==> src/rtl/aeb_window_gain_pkg.sv <==
// aeb_pkg: shared types and helpers for the AEB window/gain block.
//  GAIN_FRAC   fractional bits of the exposure gain (0x100 = 1.0)
//  aeb_state_e control FSM states
//  sat8        saturate a signed value to 8 bits
//  clampu      clamp a value into [lo, hi]
//  recip_hp    round(2^frac / n), evaluated at elaboration time only
package aeb_pkg;

  localparam int GAIN_FRAC = 8;

  typedef enum logic [1:0] {IDLE, ACCUM, MULT, UPDATE} aeb_state_e;

  function automatic logic signed [7:0] sat8(input int v);
    if (v > 127)  return 8'sd127;
    if (v < -128) return 8'sh80;
    return 8'(v);
  endfunction

  function automatic int clampu(input int v, input int lo, input int hi);
    if (v < lo) return lo;
    if (v > hi) return hi;
    return v;
  endfunction

  function automatic longint unsigned recip_hp(input int frac, input longint unsigned n);
    return ((64'd1 << frac) + n / 2) / n;
  endfunction

endpackage

==> src/rtl/aeb_window_gain_if.sv <==
// Pixel stream into the AEB block.
//  pix_sof    first pixel of frame (qualified by pix_valid & pix_ready)
//  pix_valid  beat valid
//  pix_ready  block accepts beat
//  pix_data   NCH channels of PW bits, channel 0 in the LSBs
// master = upstream pixel source, slave = AEB block.
interface aeb_window_gain_if #(
  parameter int NCH = 3,
  parameter int PW  = 8
);
  logic                    pix_sof;
  logic                    pix_valid;
  logic                    pix_ready;
  logic [NCH-1:0][PW-1:0]  pix_data;

  modport master (output pix_sof, pix_valid, pix_data, input  pix_ready);
  modport slave  (input  pix_sof, pix_valid, pix_data, output pix_ready);
endinterface

==> src/rtl/aeb_window_acc.sv <==
// Window accumulator: tracks x/y of each counted beat, sums all channels of
// pixels inside the crop window and flags the last pixel of the frame.
//  clk, reset  clock, async active-low reset
//  beat        counted beat this cycle (sof beat or beat inside a frame)
//  start       this beat carries sof: it is pixel (0,0) and restarts acc
//  data        pixel channels
//  acc         running window sum
//  frame_done  this beat is the last pixel of the frame
module aeb_window_acc #(
  parameter int NCH     = 3,
  parameter int PW      = 8,
  parameter int FRAME_W = 640,
  parameter int FRAME_H = 480,
  parameter int X0      = 0,
  parameter int Y0      = 0,
  parameter int WC      = 640,
  parameter int HC      = 480,
  parameter int ACC_W   = PW + $clog2(NCH*WC*HC+1)
) (
  input  logic                   clk,
  input  logic                   reset,
  input  logic                   beat,
  input  logic                   start,
  input  logic [NCH-1:0][PW-1:0] data,
  output logic [ACC_W-1:0]       acc,
  output logic                   frame_done
);

  localparam int XW  = (FRAME_W > 1) ? $clog2(FRAME_W) : 1;
  localparam int YW  = (FRAME_H > 1) ? $clog2(FRAME_H) : 1;
  localparam int CSW = PW + $clog2(NCH+1);

  logic [XW-1:0]  x_q, cur_x;
  logic [YW-1:0]  y_q, cur_y;
  logic [CSW-1:0] csum;
  logic           in_win, last_px, eol;

  // A sof beat is always (0,0) regardless of where the counters stood.
  assign cur_x = start ? '0 : x_q;
  assign cur_y = start ? '0 : y_q;

  assign in_win  = (int'(cur_x) >= X0) && (int'(cur_x) < X0 + WC) &&
                   (int'(cur_y) >= Y0) && (int'(cur_y) < Y0 + HC);
  assign eol     = int'(cur_x) == FRAME_W - 1;
  assign last_px = eol && (int'(cur_y) == FRAME_H - 1);
  assign frame_done = beat && last_px;

  always_comb begin
    csum = '0;
    for (int c = 0; c < NCH; c++) csum = csum + CSW'(data[c]);
  end

  always_ff @(posedge clk or negedge reset) begin
    if (!reset) begin
      x_q <= '0;
      y_q <= '0;
      acc <= '0;
    end else if (beat) begin
      acc <= (start ? '0 : acc) + (in_win ? ACC_W'(csum) : '0);
      if (last_px) begin
        x_q <= '0;
        y_q <= '0;
      end else if (eol) begin
        x_q <= '0;
        y_q <= cur_y + YW'(1);
      end else begin
        x_q <= cur_x + XW'(1);
        y_q <= cur_y;
      end
    end
  end

endmodule

==> src/rtl/aeb_window_gain.sv <==
// Auto-exposure/brightness control: window mean via reciprocal multiply,
// signed brightness error and a saturated exposure gain loop.
//  clk, reset   clock, async active-low reset
//  enable       0 freezes gain; mean/err still update
//  target       target mean brightness
//  pix          pixel stream (slave side)
//  mean         last frame window mean
//  err          sat8(target - mean)
//  gain         exposure gain, GAIN_FRAC fractional bits
//  gain_valid   one-cycle pulse when mean/err/gain update
//  sof_missing  sticky: beat seen in IDLE without sof, cleared by next sof
module aeb_window_gain
  import aeb_pkg::*;
#(
  parameter int NCH       = 3,
  parameter int PW        = 8,
  parameter int FRAME_W   = 640,
  parameter int FRAME_H   = 480,
  parameter int X0        = 0,
  parameter int Y0        = 0,
  parameter int WC        = 640,
  parameter int HC        = 480,
  parameter int HP_FRAC   = 32,
  parameter int GW        = 12,
  parameter int GAIN_INIT = 1 << GAIN_FRAC,
  parameter int GAIN_MIN  = 'h040,
  parameter int GAIN_MAX  = 'hFFF,
  parameter int KP        = 4,
  parameter int KP_FRAC   = 4
) (
  input  logic                clk,
  input  logic                reset,
  input  logic                enable,
  input  logic [PW-1:0]       target,
  aeb_window_gain_if.slave    pix,
  output logic [PW-1:0]       mean,
  output logic signed [7:0]   err,
  output logic [GW-1:0]       gain,
  output logic                gain_valid,
  output logic                sof_missing
);

  localparam int NPIX  = NCH * WC * HC;
  localparam int ACC_W = PW + $clog2(NPIX + 1);
  localparam int PRW   = ACC_W + HP_FRAC + 1;
  localparam logic [HP_FRAC:0] RECIP = (HP_FRAC+1)'(recip_hp(HP_FRAC, longint'(NPIX)));

  aeb_state_e         state;
  logic               rdy_en;
  logic               accept, start, beat, frame_done;
  logic [ACC_W-1:0]   acc;
  logic [PRW-1:0]     prod, rnd, q;
  logic [PW-1:0]      mean_nxt;
  logic signed [PW:0] e;
  logic signed [7:0]  err_nxt;
  logic signed [GW+8:0] dlt, gsum;
  logic [GW-1:0]      gain_nxt;

  // Ready is held off for the first cycle out of reset.
  assign pix.pix_ready = rdy_en && (state == IDLE || state == ACCUM);
  assign accept = pix.pix_valid && pix.pix_ready;
  assign start  = accept && pix.pix_sof;
  // Beats in IDLE without sof are not part of any frame.
  assign beat   = accept && (pix.pix_sof || state == ACCUM);

  aeb_window_acc #(
    .NCH(NCH), .PW(PW), .FRAME_W(FRAME_W), .FRAME_H(FRAME_H),
    .X0(X0), .Y0(Y0), .WC(WC), .HC(HC), .ACC_W(ACC_W)
  ) u_acc (
    .clk(clk), .reset(reset), .beat(beat), .start(start),
    .data(pix.pix_data), .acc(acc), .frame_done(frame_done)
  );

  // mean = round_half_up(acc / NPIX), via fixed-point reciprocal.
  always_comb begin
    prod     = PRW'(acc) * PRW'(RECIP);
    rnd      = prod + (PRW'(1) << (HP_FRAC - 1));
    q        = rnd >> HP_FRAC;
    mean_nxt = (q > PRW'(2**PW - 1)) ? '1 : q[PW-1:0];
  end

  // Gain step uses the error being registered this cycle, not the old err.
  always_comb begin
    e        = $signed({1'b0, target}) - $signed({1'b0, mean});
    err_nxt  = sat8(int'(e));
    dlt      = (GW+9)'((int'(err_nxt) * KP) >>> KP_FRAC);
    gsum     = $signed({9'b0, gain}) + dlt;
    gain_nxt = GW'(clampu(int'(gsum), GAIN_MIN, GAIN_MAX));
  end

  always_ff @(posedge clk or negedge reset) begin
    if (!reset) begin
      state       <= IDLE;
      rdy_en      <= 1'b0;
      mean        <= '0;
      err         <= '0;
      gain        <= GW'(GAIN_INIT);
      gain_valid  <= 1'b0;
      sof_missing <= 1'b0;
    end else begin
      rdy_en     <= 1'b1;
      gain_valid <= 1'b0;
      case (state)
        IDLE, ACCUM: begin
          if (start)
            sof_missing <= 1'b0;
          else if (accept && state == IDLE)
            sof_missing <= 1'b1;
          // sof inside ACCUM simply restarts the frame: acc restarts in u_acc.
          if (frame_done)
            state <= MULT;
          else if (start)
            state <= ACCUM;
        end
        MULT: begin
          mean  <= mean_nxt;
          state <= UPDATE;
        end
        UPDATE: begin
          err        <= err_nxt;
          if (enable) gain <= gain_nxt;
          gain_valid <= 1'b1;
          state      <= IDLE;
        end
        default: state <= IDLE;
      endcase
    end
  end

endmodule

==> src/flat_wrapper.sv <==
// flat-port wrapper written by rule: the top's interface ports become plain ports
module aeb_window_gain_flat import aeb_pkg::*;
#(
  parameter int NCH       = 3,
  parameter int PW        = 8,
  parameter int FRAME_W   = 640,
  parameter int FRAME_H   = 480,
  parameter int X0        = 0,
  parameter int Y0        = 0,
  parameter int WC        = 640,
  parameter int HC        = 480,
  parameter int HP_FRAC   = 32,
  parameter int GW        = 12,
  parameter int GAIN_INIT = 1 << GAIN_FRAC,
  parameter int GAIN_MIN  = 'h040,
  parameter int GAIN_MAX  = 'hFFF,
  parameter int KP        = 4,
  parameter int KP_FRAC   = 4
)
  (clk, reset, enable, target, mean, err, gain, gain_valid, sof_missing, pix_pix_sof, pix_pix_valid, pix_pix_data, pix_pix_ready);
  aeb_window_gain_if #(.NCH(NCH), .PW(PW)) pix_i ();
  input  logic clk;
  input  logic reset;
  input  logic enable;
  input  logic [PW-1:0] target;
  output logic [PW-1:0] mean;
  output logic signed [7:0] err;
  output logic [GW-1:0] gain;
  output logic gain_valid;
  output logic sof_missing;
  input wire logic [$bits(pix_i.pix_sof)-1:0] pix_pix_sof;
  input wire logic [$bits(pix_i.pix_valid)-1:0] pix_pix_valid;
  input wire logic [$bits(pix_i.pix_data)-1:0] pix_pix_data;
  output wire logic [$bits(pix_i.pix_ready)-1:0] pix_pix_ready;
  assign pix_i.pix_sof = pix_pix_sof;
  assign pix_i.pix_valid = pix_pix_valid;
  assign pix_i.pix_data = pix_pix_data;
  assign pix_pix_ready = pix_i.pix_ready;
  aeb_window_gain #(.NCH(NCH), .PW(PW), .FRAME_W(FRAME_W), .FRAME_H(FRAME_H), .X0(X0), .Y0(Y0), .WC(WC), .HC(HC), .HP_FRAC(HP_FRAC), .GW(GW), .GAIN_INIT(GAIN_INIT), .GAIN_MIN(GAIN_MIN), .GAIN_MAX(GAIN_MAX), .KP(KP), .KP_FRAC(KP_FRAC)) u_core (.clk(clk), .reset(reset), .enable(enable), .target(target), .pix(pix_i), .mean(mean), .err(err), .gain(gain), .gain_valid(gain_valid), .sof_missing(sof_missing));
endmodule
==> config.mk <==
export PLATFORM = asap7
export DESIGN_NAME = aeb_window_gain_flat
export DESIGN_NICKNAME = d
export VERILOG_FILES = /design/src/rtl/aeb_window_gain_pkg.sv /design/src/rtl/aeb_window_gain_if.sv /design/src/rtl/aeb_window_acc.sv /design/src/rtl/aeb_window_gain.sv /design/src/flat_wrapper.sv
export SDC_FILE = /design/constraint.sdc
export NUM_CORES = 1
export LEC_CHECK = 0
export BUFFER_PORTS_ARGS = -buffer_cell BUFx2_ASAP7_75t_R
export CORE_UTILIZATION = 50
export CORNER = BC
export DETAILED_ROUTE_END_ITERATION = 10
export HOLD_SLACK_MARGIN = 3.0
export PLACE_DENSITY = 0.69
export SYNTH_ARGS = -nofsm -noshare
export SYNTH_HDL_FRONTEND = slang
export SYNTH_SLANG_ARGS = --single-unit
==> constraint.sdc <==
# times in ps, capacitances in fF
create_clock -name clk -period 1732 [get_ports clk]
set_input_delay 173.2 -clock clk [delete_from_list [all_inputs] [get_ports clk]]
set_output_delay 173.2 -clock clk [all_outputs]
set_load 2 [all_outputs]
# [Yosys cells after proc, flatten, opt, wreduce, memory -nomap -nowiden]
# Index checks and enable logic that the tools add are counted.
# Widths: inputs -> output; s select.
[word_totals] elab_cells=76 regBits=80 out_inout_bits=31
[classes] n_addsub=8 magnitude_cmp=7 muxes=29 n_mul=1 n_reduce_logical=15 eq_ne=6
[ops] op="$add 41x32->42 const B" n=1
[ops] op="$mux 10" n=4
[ops] op="$mux 8" n=5
[ops] op="$mul 28x11->39 const B" n=1
[ops] op="$mux 12" n=3
[ops] op="$gt 29x8->1 const B" n=1
[ops] op="$add 28x10->28" n=1
[ops] op="$mux 28" n=1
[ops] op="$mux 9" n=3
[ops] op="$add 13x6->14" n=1
[ops] op="$gt 14x13->1 const B" n=1
[ops] op="$lt 14x8->1 const B" n=1
[ops] op="$add 10x1->10 const B" n=1
[ops] op="$add 9x8->10" n=1
[ops] op="$eq 10x10->1 const B" n=1
[ops] op="$lt 10x10->1 const B" n=1
[ops] op="$add 8x8->9" n=1
[ops] op="$add 9x1->9 const B" n=1
[ops] op="$eq 9x7->1 const B" n=1
[ops] op="$gt 9x8->1 const B" n=1
[ops] op="$lt 9x8->1 const B" n=1
[ops] op="$lt 9x9->1 const B" n=1
[ops] op="$mux 1" n=9
[ops] op="$sub 8x8->9" n=1
[ops] op="12 further kinds" n=23

# [Logic depth before layout (Yosys ltp)]
# Gate-level depths: netlist of the first run.
[logic_depth] depth_word=12 depth_mapped=26 ltp_nobuf=26

# [Modules after synthesis]
# From an unflattened synthesis of the first run, not the netlist that was laid out.
[unflattened] hier_cells=1321 hier_area_um2=168.297
[by_module_without_submodules] mod="aeb_window_gain" area_each_um2=106.944 cells_per_inst=854 seq_area_each_um2=12.510 instances=1
[by_module_without_submodules] mod="aeb_window_acc" area_each_um2=61.353 cells_per_inst=467 seq_area_each_um2=17.817 instances=1

# [Worst setup path before layout of the first run]
# Ideal clock, no wire load.
[synth_timing] path_type="input to register" start="input port pix_pix_data[9]" end="register u_core.u_acc.acc[27]" t_arrival_ps=757.9 required_ps=1717.4 path_slack_ps=959.4 path_stages=26 cell_sequence="INVx1 -> FAx1 -> NAND2x1 -> FAx1 -> MAJx2 -> MAJx2 -> FAx1 -> INVx1 -> FAx1 -> NOR2x1 -> AND2x2 -> OR3x1 -> OA211x2 -> FAx1 -> INVx1 -> FAx1 -> AO21x1 -> OR4x1 -> AO211x2 -> OR5x1 -> OR5x1 -> OR2x2 -> OR3x1 -> OR4x1 -> XNOR2x2 -> AND2x2"
[synth_between] elab_chain_len=4
[synth_lines] item="start, declared" line="flat_wrapper.sv:33" text="input wire logic [$bits(pix_i.pix_data)-1:0] pix_pix_data;"
[synth_lines] item="$add 8x8->9" line="aeb_window_acc.sv:50" text="for (int c = 0; c < NCH; c++) csum = csum + CSW'(data[c]);"
[synth_lines] item="$add 9x8->10" line="aeb_window_acc.sv:50"
[synth_lines] item="$mux 10" line="aeb_window_acc.sv:59" text="acc <= (start ? '0 : acc) + (in_win ? ACC_W'(csum) : '0);"
[synth_lines] item="$add 28x10->28" line="aeb_window_acc.sv:59"
[synth_lines] item="end signal, assigned" line="aeb_window_acc.sv:59"
[synth_lines] item="end, declared" line="aeb_window_acc.sv:25" text="output logic [ACC_W-1:0] acc,"
# No other way between the ends.
# A chain may end at the register's enable or synchronous reset.

# [Worst setup path in the final report of the first run]
[layout_timing] start="input port pix_pix_sof" end="register u_core.u_acc.acc[27]"
[layout_between] elab_chain_len=6
[layout_lines] item="start, declared" line="flat_wrapper.sv:31" text="input wire logic [$bits(pix_i.pix_sof)-1:0] pix_pix_sof;"
[layout_lines] item="$logic_and 1x1->1" line="aeb_window_gain.sv:62" text="assign start = accept && pix.pix_sof;"
[layout_lines] item="$mux 10 / $mux 9 (equally long branches)" line="aeb_window_acc.sv:39, aeb_window_acc.sv:40"
[layout_lines] item="$lt 10x10->1 / $lt 9x9->1 (equally long branches)" line="aeb_window_acc.sv:42, aeb_window_acc.sv:43"
[layout_lines] item="$logic_and 1x1->1" line="aeb_window_acc.sv:43" text="(int'(cur_y) >= Y0) && (int'(cur_y) < Y0 + HC);"
[layout_lines] item="$mux 10" line="aeb_window_acc.sv:59"
[layout_lines] item="$add 28x10->28" line="aeb_window_acc.sv:59"
# Several ways; a longest one is shown, not always the timed one.

==> results, run 1 <==
- The number of maximum-capacitance violations is 0.
- The transition time at the pin with the least slew margin is 169 ps.
- Counting distinct cell types in the post-synthesis netlist gives 50.
- For the final database, setup skew stands at 3.82 ps.
- The initial detailed-routing violation count is 329.
- The reg-to-reg critical path endpoint is u_core.u_acc.acc[27].
- For this run, design rule violations remaining after detail routing come to 0.
- The number of diodes is 0.
- The chip height is 20.3 microns.
- By startpoint and endpoint, the worst setup path is classified as input port to flop.
- The core region is 331 sq um.
- The weighted congestion at the end of routability-driven global placement is 0.576.
- The top cell types in the final layout, fill and taps aside, are INVx1, XNOR2x2, FAx1.
- Counting flops and latches in the post-synthesis netlist gives 80.
- Detailed routing placed a total of 1620 microns of wire on M3.
- The half-perimeter wire length after detailed placement is 2460 microns.
- The H-tree was split into 3 levels.
- The number of buffers on the longest clock path is 2.
- The areal power density over the cells is 6420 nW/um^2.
- For this design the top-level I/O count stands at 68.
- Along the worst path, the maximum fanout reaches 50.
- Synthesis handed over a netlist of 1328 instances.
- The library cell used most frequently in the layout, excluding fill and tap cells, is INVx1.
- The worst register-to-register path has a setup slack of 1020 ps.
- Summed over all failing endpoints, the final setup total negative slack is 0 ps.
- The number of detailed-route iterations in the first pass is 4.
- The worst-skew pair later-pin latency is 51 ps.
- Detailed routing inserted a total of 11.6k vias.
- The TritonCTS clock tree is built.
- The initialized floorplan defines 67 standard-cell rows.
- The first global-routing pass estimated 5140 microns of wire.
- The average wire per cell in the routed design is 1.97 microns.
- The count of antenna-violating nets left after detailed routing is 0.
- The routed length on M4 is 213 microns.
- The category of the worst setup path capture point is a flop.
- The startpoint class of the critical path is an input port.
- The overall die area is 414 sq um.
- The mean instance size in the synthesized netlist is 0.127 sq um.
- The number of failing hold endpoints at the final stage is 0.
- In this run the critical register-to-register path is launched from u_core.state[1].
- The relative slew slack is 0.472.
- Setup repair after global routing left no endpoint under its margin.
- Counting instances, the worst hold path has a depth of 1.
- VDD sags by at most 2630 uV.
- The number of sinks on the clock net is 80.
- The post-synthesis instance area is 168 sq um.
- The buffers inserted during post-CTS setup optimization is 0.
- The starting density of the core is 0.508.
- The arrival time at the worst endpoint is 808 ps.
- The run finished with clean final reports.
- After clock tree synthesis, the clock-pin slew on the worst setup and hold paths is 19 ps.
- The routed via count divided by cell count is 7.47.
- Data on the critical path is required at its endpoint by 1768 ps.
- The fraction of layout cells with a size suffix above 1 is 0.375.
- Entering global routing, the biggest net connects 53 pins.
- Summed over all layers, the routed wires come to 3080 microns.
- The wire length on M2 is 1180 microns.
- The area growth from synthesis to layout is 4.99%.
- Setup violations remaining at the end of the flow were counted as 0.
- The width of the die is 20.3 microns.
- For this run, the post-layout net count is 1547.
- The post-route minimum period is 771 ps.
- The number of cell instances on the worst register-to-register path is 25.
- The design draws 1.13 mW.
- Global routing finished with a remaining overflow of 0.
- The via count of the first global-routing pass is 10.9k.
- For hold timing, the worst endpoint is u_core.u_acc.y_q[8].
- Counting flops with an async set or reset pin after synthesis yields a share of 1.00.
- The root buffer cell chosen for the clock tree is BUFx4.
- The achievable clock frequency is 1300 MHz.
- The count of final max-slew check failures is 0.
- The number of gates resized after CTS was 0.
- The leakage power figure is 113 nW.
- The sequential-to-total area share from yosys stat is 0.180.
- The source of the worst hold timing path is u_core.u_acc.y_q[8].
- In this run, post-CTS hold repair placed 0 buffers.
- For this run, the total global-route usage over all layers was measured as 0.0934.
- The min-delay analysis places its worst path in the category flop to flop.
- The warning count from the yosys run is 1.
- Counting the buffers created by CTS gives 9.
- The number of I/O port buffers is 67.
- The period utilization is 0.445.
- In the synthesized netlist the dominant register cell turns out to be DFFASRHQNx1.
==> worst max path at each step <==
stage	start	slack, ps	endpoint	depth (start not counted)
final	pix_pix_sof	961	u_core.u_acc.acc[27]	26
after global routing	pix_pix_data[9]	944	u_core.u_acc.acc[27]	27
after CTS	pix_pix_sof	970	u_core.u_acc.acc[27]	26
after detailed placement	pix_pix_sof	917	u_core.u_acc.acc[27]	26
after global placement	pix_pix_data[9]	922	u_core.u_acc.acc[27]	27
after floorplan	pix_pix_data[9]	959	u_core.u_acc.acc[27]	26
==> power breakdown <==
| part | leakage [nW] | switching, mW | internal [mW] |
|---|---|---|---|
| combinational | 103 | 0.493 | 0.474 |
| sequential | 8.81 | 0.0435 | 0.0814 |
| clock | 0.978 | 0.0264 | 0.0142 |
| total | 113 | 0.563 | 0.570 |
==> layout make-up <==
type	count	area, sq um
Sequential cell	80	30.3
Fill cell	1811	155
Tie cell	81	3.54
Clock buffer	9	0.919
Clock inverter	6	0.437
Inverter	148	6.53
Tap cell	134	3.91
Timing Repair Buffer	70	5.15
Multi-Input combinational cell	1029	126
==> routing by layer <==
| layer | vias to the layer above | part of all wire | GRT usage |
|---|---|---|---|
| M5 | 0 | 0.021 | 0.0213 |
| M6 | 0 | 0 | 0 |
| M1 | 4374 | - | - |
| M3 | 487 | 0.53 | 0.200 |
| M7 | - | 0 | 0 |
| M2 | 6712 | 0.38 | 0.215 |
| M4 | 54 | 0.069 | 0.0157 |
==> Yosys cell counts, types with 2 or more instances <==
master | n | share of area
AO21x1 | 54 | 0.028
OAI22x1 | 7 | 0.0061
AO222x2 | 2 | 0.0021
NOR2x1 | 79 | 0.041
AO22x1 | 8 | 0.0062
OR4x1 | 36 | 0.022
AND5x1 | 7 | 0.0049
BUFx4f | 2 | 0.0014
OR2x2 | 59 | 0.031
AO31x2 | 3 | 0.0042
OR5x1 | 8 | 0.0055
OA211x2 | 25 | 0.017
OA31x2 | 7 | 0.0091
AOI221x1 | 6 | 0.0073
OAI21x1 | 24 | 0.017
XNOR2x2 | 112 | 0.11
BUFx6f | 3 | 0.0026
MAJx2 | 34 | 0.027
AO221x1 | 10 | 0.0087
XOR2x2 | 56 | 0.053
AND4x1 | 9 | 0.0055
AOI211x1 | 3 | 0.0031
AND3x1 | 55 | 0.029
OR3x1 | 59 | 0.031
OA21x2 | 41 | 0.025
AND2x2 | 87 | 0.045
AOI22x1 | 9 | 0.0078
NAND3x1 | 6 | 0.0057
FAx1 | 91 | 0.11
BUFx3 | 7 | 0.0036
DFFASRHQNx1 | 80 | 0.18
AO211x2 | 2 | 0.0028
INVx1 | 146 | 0.038
BUFx2 | 58 | 0.025
XOR2x1 | 2 | 0.0021
NAND2x1 | 68 | 0.035
AOI21x1 | 22 | 0.015
OA22x2 | 10 | 0.0087
AO32x1 | 10 | 0.0069
XNOR2x1 | 2 | 0.0021
AO22x2 | 3 | 0.0026
NOR3x1 | 8 | 0.0076
==> worst max-delay path, stage by stage <==
cell and delay [ps]:
BUFx2 11, INVx1 10, OR4x1 27, BUFx3 38, AND2x2 38, OR3x1 31
OA21x2 18, OAI22x1 11, MAJx2 23, MAJx2 20, MAJx2 22, AO221x1 16
OA211x2 21, FAx1 13, INVx1 12, FAx1 20, AO21x1 20, OR4x1 28
AO211x2 24, OR5x1 46, OR5x1 42, OR2x2 25, OR3x1 35, OR4x1 33
XNOR2x2 22, AND2x2 14
==> metrics by stage <==
| step | utilization | instance area (sq um) | hold slack, ps | setup slack (ps) | std cells |
|---|---|---|---|---|---|
| 2_1_floorplan | - | 172 | 42.1 | 959 | 1408 |
| 3_3_place_gp | 0.529 | 175 | 44.2 | 922 | 1542 |
| 3_5_place_dp | 0.529 | 175 | 44.6 | 917 | 1542 |
| 4_1_cts | 0.533 | 177 | 45.0 | 970 | 1557 |
| 5_1_grt | 0.533 | 177 | 46.7 | 944 | 1557 |
| 6_report | 0.533 | 177 | 45.6 | 961 | 1557 |
==> cells by family (layout without fill, tap and decap cells) <==
kind of cell / Yosys count / after routing / share of synthesized area
AO/OA/AOI/OAI: 249 / 249 / 0.181
flip-flops: 80 / 80 / 0.180
buffers and inverters: 218 / 233 / 0.0716
adder cells (fa/ha/maj): 125 / 125 / 0.137
AND/OR/NAND/NOR: 483 / 483 / 0.265
XOR/XNOR: 172 / 172 / 0.164
other: 1 / 81 / 0.000260
==> state kept, by name (all words and copies together) (netlist names) <==
signal	cells
u_core.u_acc.y_q	9
u_core.state	2
u_core.err	8
u_core.u_acc.acc	28
u_core.u_acc.x_q	10
u_core.gain	12
u_core.sof_missing	1
u_core.gain_valid	1
u_core.mean	8
u_core.rdy_en	1
No activity file was read; power rests on OpenSTA's default activity.
==> run 2, diff against run 1 <==
clock period = 772 ps   (was 1732 ps; I/O delays follow)
==> run 2 against run 1 <==
Effect of this change:
- largest power group unchanged
- clock power rose by 140%
- worst hold slack got worse by 3.3 ps
- sequential share of layout area fell by 0.12 points
- final cell count increased by 0.71%
- flip-flop and latch count unchanged
==> results, run 2 (synthesis results as in run 1) <==
- The chip height is 20.3 microns (unchanged).
- The half-perimeter wire length after detailed placement is 2470 microns (+0.57%).
- The weighted congestion at the end of routability-driven global placement is 0.580 (+0.63%).
- The relative slew slack is 0.534 (+0.0619).
- The final number of setup-violating endpoints was 0 (unchanged).
- In the final layout, the registers with the most flip-flops are u_core.u_acc.acc: 28 flops, u_core.gain: 12 flops, u_core.u_acc.x_q: 10 flops.
- The launch point of the worst reg-to-reg path is u_core.state[1].
- The via count of the first global-routing pass came to 11.0k (+0.64%).
- The total via count after detailed routing is 11.6k (-0.44%).
- The global router's overall resource usage is 0.0931 (-0.000270).
- Tracing the worst setup path back leads to its startpoint at u_core.state[1].
- The maximum vdd drop is 6050 uV (+130%).
- The initial detailed-routing violation count came to 328 (-0.30%).
- The data required time of the critical path came to 809 ps (-959 ps).
- The area of the core is 331 sq um (unchanged).
- The number of flip-flops in the largest register was 28 (unchanged).
- The buffers inserted during post-CTS setup optimization is 0 (unchanged).
- The TritonCTS clock tree is built.
- The aggregate negative setup slack was 0 ps (unchanged).
- The transition time at the pin with the least slew margin is 149 ps (-19.8 ps).
- The clock root buffer master is BUFx4.
- The number of buffers created by CTS was 9 (unchanged).
- The number of maximum-capacitance violations is 0 (unchanged).
- The areal power density over the cells is 14400 nW/um^2 (+120%).
- The most common library cell in the layout ignoring fill and taps is INVx1.
- The number of detailed-route iterations in the first pass is 4 (unchanged).
- The overall overflow remaining after global route is 0 (unchanged).
- The period utilization is 0.875.
- The H-tree depth is 3 (unchanged).
- The number of placed instances, taps included is 1553 (+0.71%).
- Counting flops per register, the top entry is u_core.u_acc.acc.
- The top-level port count is 68 (unchanged).
- Setup repair after global routing left no endpoint under its margin.
- The number of sinks on the clock net is 80 (unchanged).
- The width of the die came to 20.3 microns (unchanged).
- The arrival time at the worst endpoint is 712 ps (-95 ps).
- The setup slack after placement came to 53.5 ps (-863 ps).
- The category of the worst setup path capture point is a flop.
- The run finished with clean final reports.
- In the layout the commonest cells are INVx1, XNOR2x2, FAx1.
- The number of I/O port buffers is 67 (unchanged).
- The routed length on M4 came to 222 microns (+4.2%).
- The first-pass GRT wire length is 5140 microns (about the same).
- The pin count of the biggest net entering global routing is 53 (unchanged).
- The critical path in this run is classified as flop to flop.
- The wire length after detailed routing came to 3060 microns (-0.39%).
- The overall die area is 414 sq um (unchanged).
- The leakage power figure came to 115 nW (+1.5%).
- Timing would allow up to 1480 MHz.
- The total number of nets in the final design is 1558 (+0.71%).
- The worst clock skew on the final layout came to 4.05 ps (+0.230 ps).
- The critical-path maximum fanout was 11 (-78%).
- The number of diodes is 0 (unchanged).
- The number of buffers on the longest clock path is 2 (unchanged).
- After layout, the minimum clock period comes to 675 ps.
- The number of core rows is 67 (unchanged).
- The routed via count divided by cell count is 7.38 (-1.1%).
- The final cell count without fillers is 1568 (+0.71%).
- The fraction of layout cells with a size suffix above 1 is 0.379 (+0.00480).
- The cts-stage hold buffer count was 0 (unchanged).
- The average wire per cell in the routed design is 1.95 microns (-1.1%).
- The worst path setup slack after routing is 96.6 ps (-864 ps).
- The count of antenna-violating nets left after detailed routing is 0 (unchanged).
- The tightest min-delay check is of the input port to async pin type.
- The post-cts repair resize count came to 0 (unchanged).
- The clock transition at the registers of the reported paths is 20 ps (about the same).
- The starting density of the core is 0.508 (unchanged).
- The startpoint class of the critical path is a flop.
- The routed wire length on M3 was 1610 microns (-0.80%).
- The wire length on M2 is 1170 microns (-0.85%).
- The DRC violations left is 0 (unchanged).
- Relative to the synthesized area, the layout overhead comes to 5.75%.
- The number of failing hold endpoints at the final stage is 0 (unchanged).
- The worst-skew pair later-pin latency was 52 ps (about the same).
- The count of final max-slew check failures came to 0 (unchanged).
[run 2: per-layer routing]
layer | track usage | share of wire
M7 | 0 | 0
M6 | 0 | 0
M5 | 0.0205 | 0.022
M4 | 0.0134 | 0.072
M3 | 0.198 | 0.52
M2 | 0.219 | 0.38
[run 2: worst paths after layout]
kind / end / slack, ps / cells after the start
max: u_core.u_acc.acc[27] / 97 / 24
max reg2reg: u_core.u_acc.acc[27] / 97 / 24
min: u_core.err[1] / 42 / 1
max in group asynchronous: u_core.u_acc.acc[10] / 635 / 2
min reg2reg: u_core.u_acc.y_q[8] / 45 / 1
min in group clk: u_core.u_acc.y_q[8] / 45 / 1
[run 2: worst max-delay path, stage by stage, from the launching register on]
cell and delay [ps]:
DFFASRHQNx1 57, INVx1 19, OR4x1 51, AND2x2 33
OR3x1 31, OA21x2 18, OAI22x1 11, MAJx2 23
MAJx2 20, MAJx2 22, AO221x1 16, OA211x2 22
FAx1 13, INVx1 12, FAx1 20, AO21x1 20
OR4x1 27, AO211x2 24, OR5x1 45, OR5x1 42
OR2x2 25, OR3x1 34, OR4x1 33, XNOR2x2 22
AND2x2 14
[run 2: power by group]
group / switching (mW) / leakage [nW] / total [mW] / internal, mW
logic: 1.12 / 105 / 2.19 / 1.07
clock network: 0.0630 / 1.09 / 0.0962 / 0.0332
registers: 0.0954 / 8.81 / 0.278 / 0.182
total: 1.27 / 115 / 2.56 / 1.29
[run 2: metrics by stage]
| stage | util | total power, mW | instance area (sq um) | hold WS [ps] |
|---|---|---|---|---|
| 2_1_floorplan | - | 2.28 | 172 | 42.1 |
| 3_3_place_gp | 0.532 | 2.45 | 176 | 44.5 |
| 3_5_place_dp | 0.532 | 2.47 | 176 | 44.1 |
| 4_1_cts | 0.537 | 2.57 | 178 | 40.7 |
| 5_1_grt | 0.537 | 2.68 | 178 | 42.0 |
| 6_report | 0.537 | 2.56 | 178 | 42.3 |
[run 2: area by class of cell]
| class | count | area [sq um] |
|---|---|---|
| Fill cell | 1818 | 153 |
| Multi-Input combinational cell | 1029 | 126 |
| Sequential cell | 80 | 30.3 |
| Inverter | 148 | 6.53 |
| Timing Repair Buffer | 81 | 6.11 |
| Tap cell | 134 | 3.91 |
| Tie cell | 81 | 3.54 |
| Clock buffer | 9 | 0.919 |
| Clock inverter | 6 | 0.744 |
==> run 3, diff against run 2 <==
clock period = 850 ps   (was 772 ps; I/O delays follow)
==> run 3 against run 2 <==
Effect of this change:
- clock power shrank 2.7%
- highest routed layer unchanged
- via count shrank 0.30%
- maximum frequency shrank 2.9%
- worst hold slack gained 3.9 ps
- wire length grew 1.2%
==> results, run 3 (synthesis results as in run 1) <==
- The flow ran to the end, and the final reports show no timing, DRC or antenna violations.
- The via count of the first global-routing pass is 10.8k (-1.8%).
- The final number of setup-violating endpoints is 0 (unchanged).
- The routed via count divided by cell count is 7.40 (+0.27%).
- The number of failing hold endpoints at the final stage came to 0 (unchanged).
- The fraction of layout cells with a size suffix above 1 is 0.375 (-0.00392).
- The clock transition at the registers of the reported paths is 23 ps (+3 ps).
- The critical-path maximum fanout is 33 (+22).
- The transition time at the pin with the least slew margin is 146 ps (-2.76 ps).
- The weighted congestion at the end of routability-driven global placement is 0.577 (-0.38%).
- The wire length after detailed routing is 3100 microns (+1.2%).
- Setup repair after global routing left no endpoint under its margin.
- The count of final max-slew check failures is 0 (unchanged).
- The buffers inserted during post-CTS setup optimization is 0 (unchanged).
- Tracing the worst setup path back leads to its startpoint at u_core.state[1].
- The worst setup path is launched from a flop.
- The routed length on M4 came to 210 microns (-5.4%).
- The setup slack after placement was 124 ps (+70.2 ps).
- TritonCTS built the clock tree.
- In this run the critical register-to-register path is launched from u_core.state[1].
- The global router's overall resource usage is 0.0931 (about the same).
- The top-level port count is 68 (unchanged).
- The maximum vdd drop is 5400 uV (-11%).
- The worst hold-check slack was 46.1 ps (+3.85 ps).
- The number of I/O port buffers is 67 (unchanged).
- The relative slew slack is 0.542 (+0.00863).
- The tree is rooted in a BUFx4.
- The highest metal layer carrying signal wires in the routed design is M5.
- The worst-skew pair later-pin latency was 53 ps (+2 ps).
- The number of sinks on the clock net was 80 (unchanged).
- The total number of nets in the final design is 1548 (-0.64%).
- The register with the most flip-flops in the final layout is u_core.u_acc.acc.
- The arrival time at the worst endpoint is 734 ps (+22 ps).
- The leakage power figure is 113 nW (-0.97%).
- The final standard cell area without fillers is 178 sq um (-0.11%).
- The largest registers in the layout are u_core.u_acc.acc: 28 flops, u_core.gain: 12 flops, u_core.u_acc.x_q: 10 flops.
- The area growth from synthesis to layout is 5.63%.
- The number of diodes is 0 (unchanged).
- The count of antenna-violating nets left after detailed routing is 0 (unchanged).
- The worst path setup slack after routing is 154 ps (+57.6 ps).
- The H-tree depth is 3 (unchanged).
- The endpoint of the worst setup timing path is u_core.u_acc.acc[27].
- The most common library cell in the layout ignoring fill and taps is INVx1.
- The number of detailed-route iterations in the first pass is 4 (unchanged).
- The first-pass GRT wire length is 5120 microns (-0.35%).
- The final core utilization is 0.536 (-0.000616).
- The category of the worst setup path capture point is a flop.
- The half-perimeter wire length after detailed placement is 2490 microns (+0.66%).
- The average wire per cell in the routed design is 1.99 microns (+1.8%).
- The number of core rows is 67 (unchanged).
- The slack of the worst reg-to-reg path is 154 ps (+58 ps).
- The DRC violations left is 0 (unchanged).
- The post-cts repair resize count is 0 (unchanged).
- The critical path class is flop to flop.
- The wire length on M2 came to 1190 microns (+1.7%).
- The library cells used most frequently in the layout, excluding fill and tap cells, are INVx1, XNOR2x2, FAx1.
- The initial detailed-routing violation count is 278 (-15%).
- The chip height is 20.3 microns (unchanged).
- The pin count of the biggest net entering global routing is 52 (-1.9%).
- The number of flip-flops in the largest register came to 28 (unchanged).
- The overall die area is 414 sq um (unchanged).
- The number of cell instances on the worst register-to-register path is 24 (unchanged).
- In this run the worst hold path is classified as flop to flop.
- The width of the die is 20.3 microns (unchanged).
- The period utilization came to 0.819 (-0.0563).
- The endpoint identified for the worst register-to-register timing path is u_core.u_acc.acc[27].
- The routed wire length on M3 is 1640 microns (+1.7%).
- The number of buffers on the longest clock path is 2 (unchanged).
- The worst clock skew on the final layout is 4.75 ps (+0.693 ps).
- The area of the core is 331 sq um (unchanged).
- The overall overflow remaining after global route is 0 (unchanged).
- The cell area after placement is 175 sq um (-0.46%).
- The aggregate negative setup slack is 0 ps (unchanged).
- The number of maximum-capacitance violations is 0 (unchanged).
- The data required time of the critical path is 888 ps (+79 ps).
- The post-route minimum period was 696 ps (+20.4 ps).
- The cts-stage hold buffer count came to 0 (unchanged).
- The areal power density over the cells was 13100 nW/um^2 (-9.3%).
- The starting density of the core is 0.508 (unchanged).
- The achievable clock frequency is 1440 MHz (-2.9%).
- The total via count after detailed routing is 11.5k (-0.30%).
- The number of buffers created by CTS is 9 (unchanged).
==> run 3: worst min-delay path by stage <==
stage | start | end | slack, ps | cells after the start
2_1_floorplan | u_core.u_acc.y_q[8] | u_core.u_acc.y_q[8] | 42 | 1
3_3_place_gp | u_core.u_acc.y_q[8] | u_core.u_acc.y_q[8] | 45 | 1
3_5_place_dp | u_core.u_acc.y_q[8] | u_core.u_acc.y_q[8] | 45 | 1
4_1_cts | u_core.u_acc.y_q[8] | u_core.u_acc.y_q[8] | 46 | 1
5_1_grt | u_core.u_acc.y_q[8] | u_core.u_acc.y_q[8] | 47 | 1
6_report | u_core.u_acc.y_q[8] | u_core.u_acc.y_q[8] | 46 | 1
==> run 3: metrics by stage <==
| stage | power (mW) | cells |
|---|---|---|
| after floorplan | 2.07 | 1408 |
| after global placement | 2.22 | 1543 |
| after detailed placement | 2.23 | 1543 |
| after CTS | 2.33 | 1559 |
| after global routing | 2.42 | 1559 |
| final | 2.32 | 1559 |
==> run 3: power by group <==
group          total [mW]  switching (mW)  internal [mW]
logic                1.98            1.01          0.966
clock network      0.0936          0.0613         0.0324
registers           0.254          0.0883          0.166
==> run 3: critical path, cell delays in order, from the launching register on <==
cell         delay, ps
DFFASRHQNx1         57
INVx1               17
OR4x1               62
BUFx6f              36
AO21x1              31
OA21x2              22
OAI22x1             11
MAJx2               23
MAJx2               20
MAJx2               21
AO221x1             15
OA211x2             21
FAx1                13
INVx1               12
FAx1                21
AO21x1              20
OR4x1               27
AO211x2             24
OR5x1               45
OR5x1               42
OR2x2               25
OR3x1               34
OR4x1               33
XNOR2x2             22
AND2x2              14
==> run 3: final cells by class <==
class | count | area, sq um
clock buffers | 9 | 0.919
clock inverters | 7 | 1.36
fillers | 1801 | 154
inverters | 148 | 6.53
multi-input cells | 1029 | 126
flip-flops and latches | 80 | 30.3
well taps | 134 | 3.91
tie cells | 81 | 3.54
repair buffers | 71 | 5.29
==> run 3: routing by layer <==
| metal | vias to the layer above | GRT usage |
|---|---|---|
| M1 | 4374 | - |
| M6 | 0 | 0 |
| M2 | 6644 | 0.217 |
| M5 | 0 | 0.0211 |
| M7 | - | 0 |
| M3 | 470 | 0.198 |
| M4 | 53 | 0.0153 |
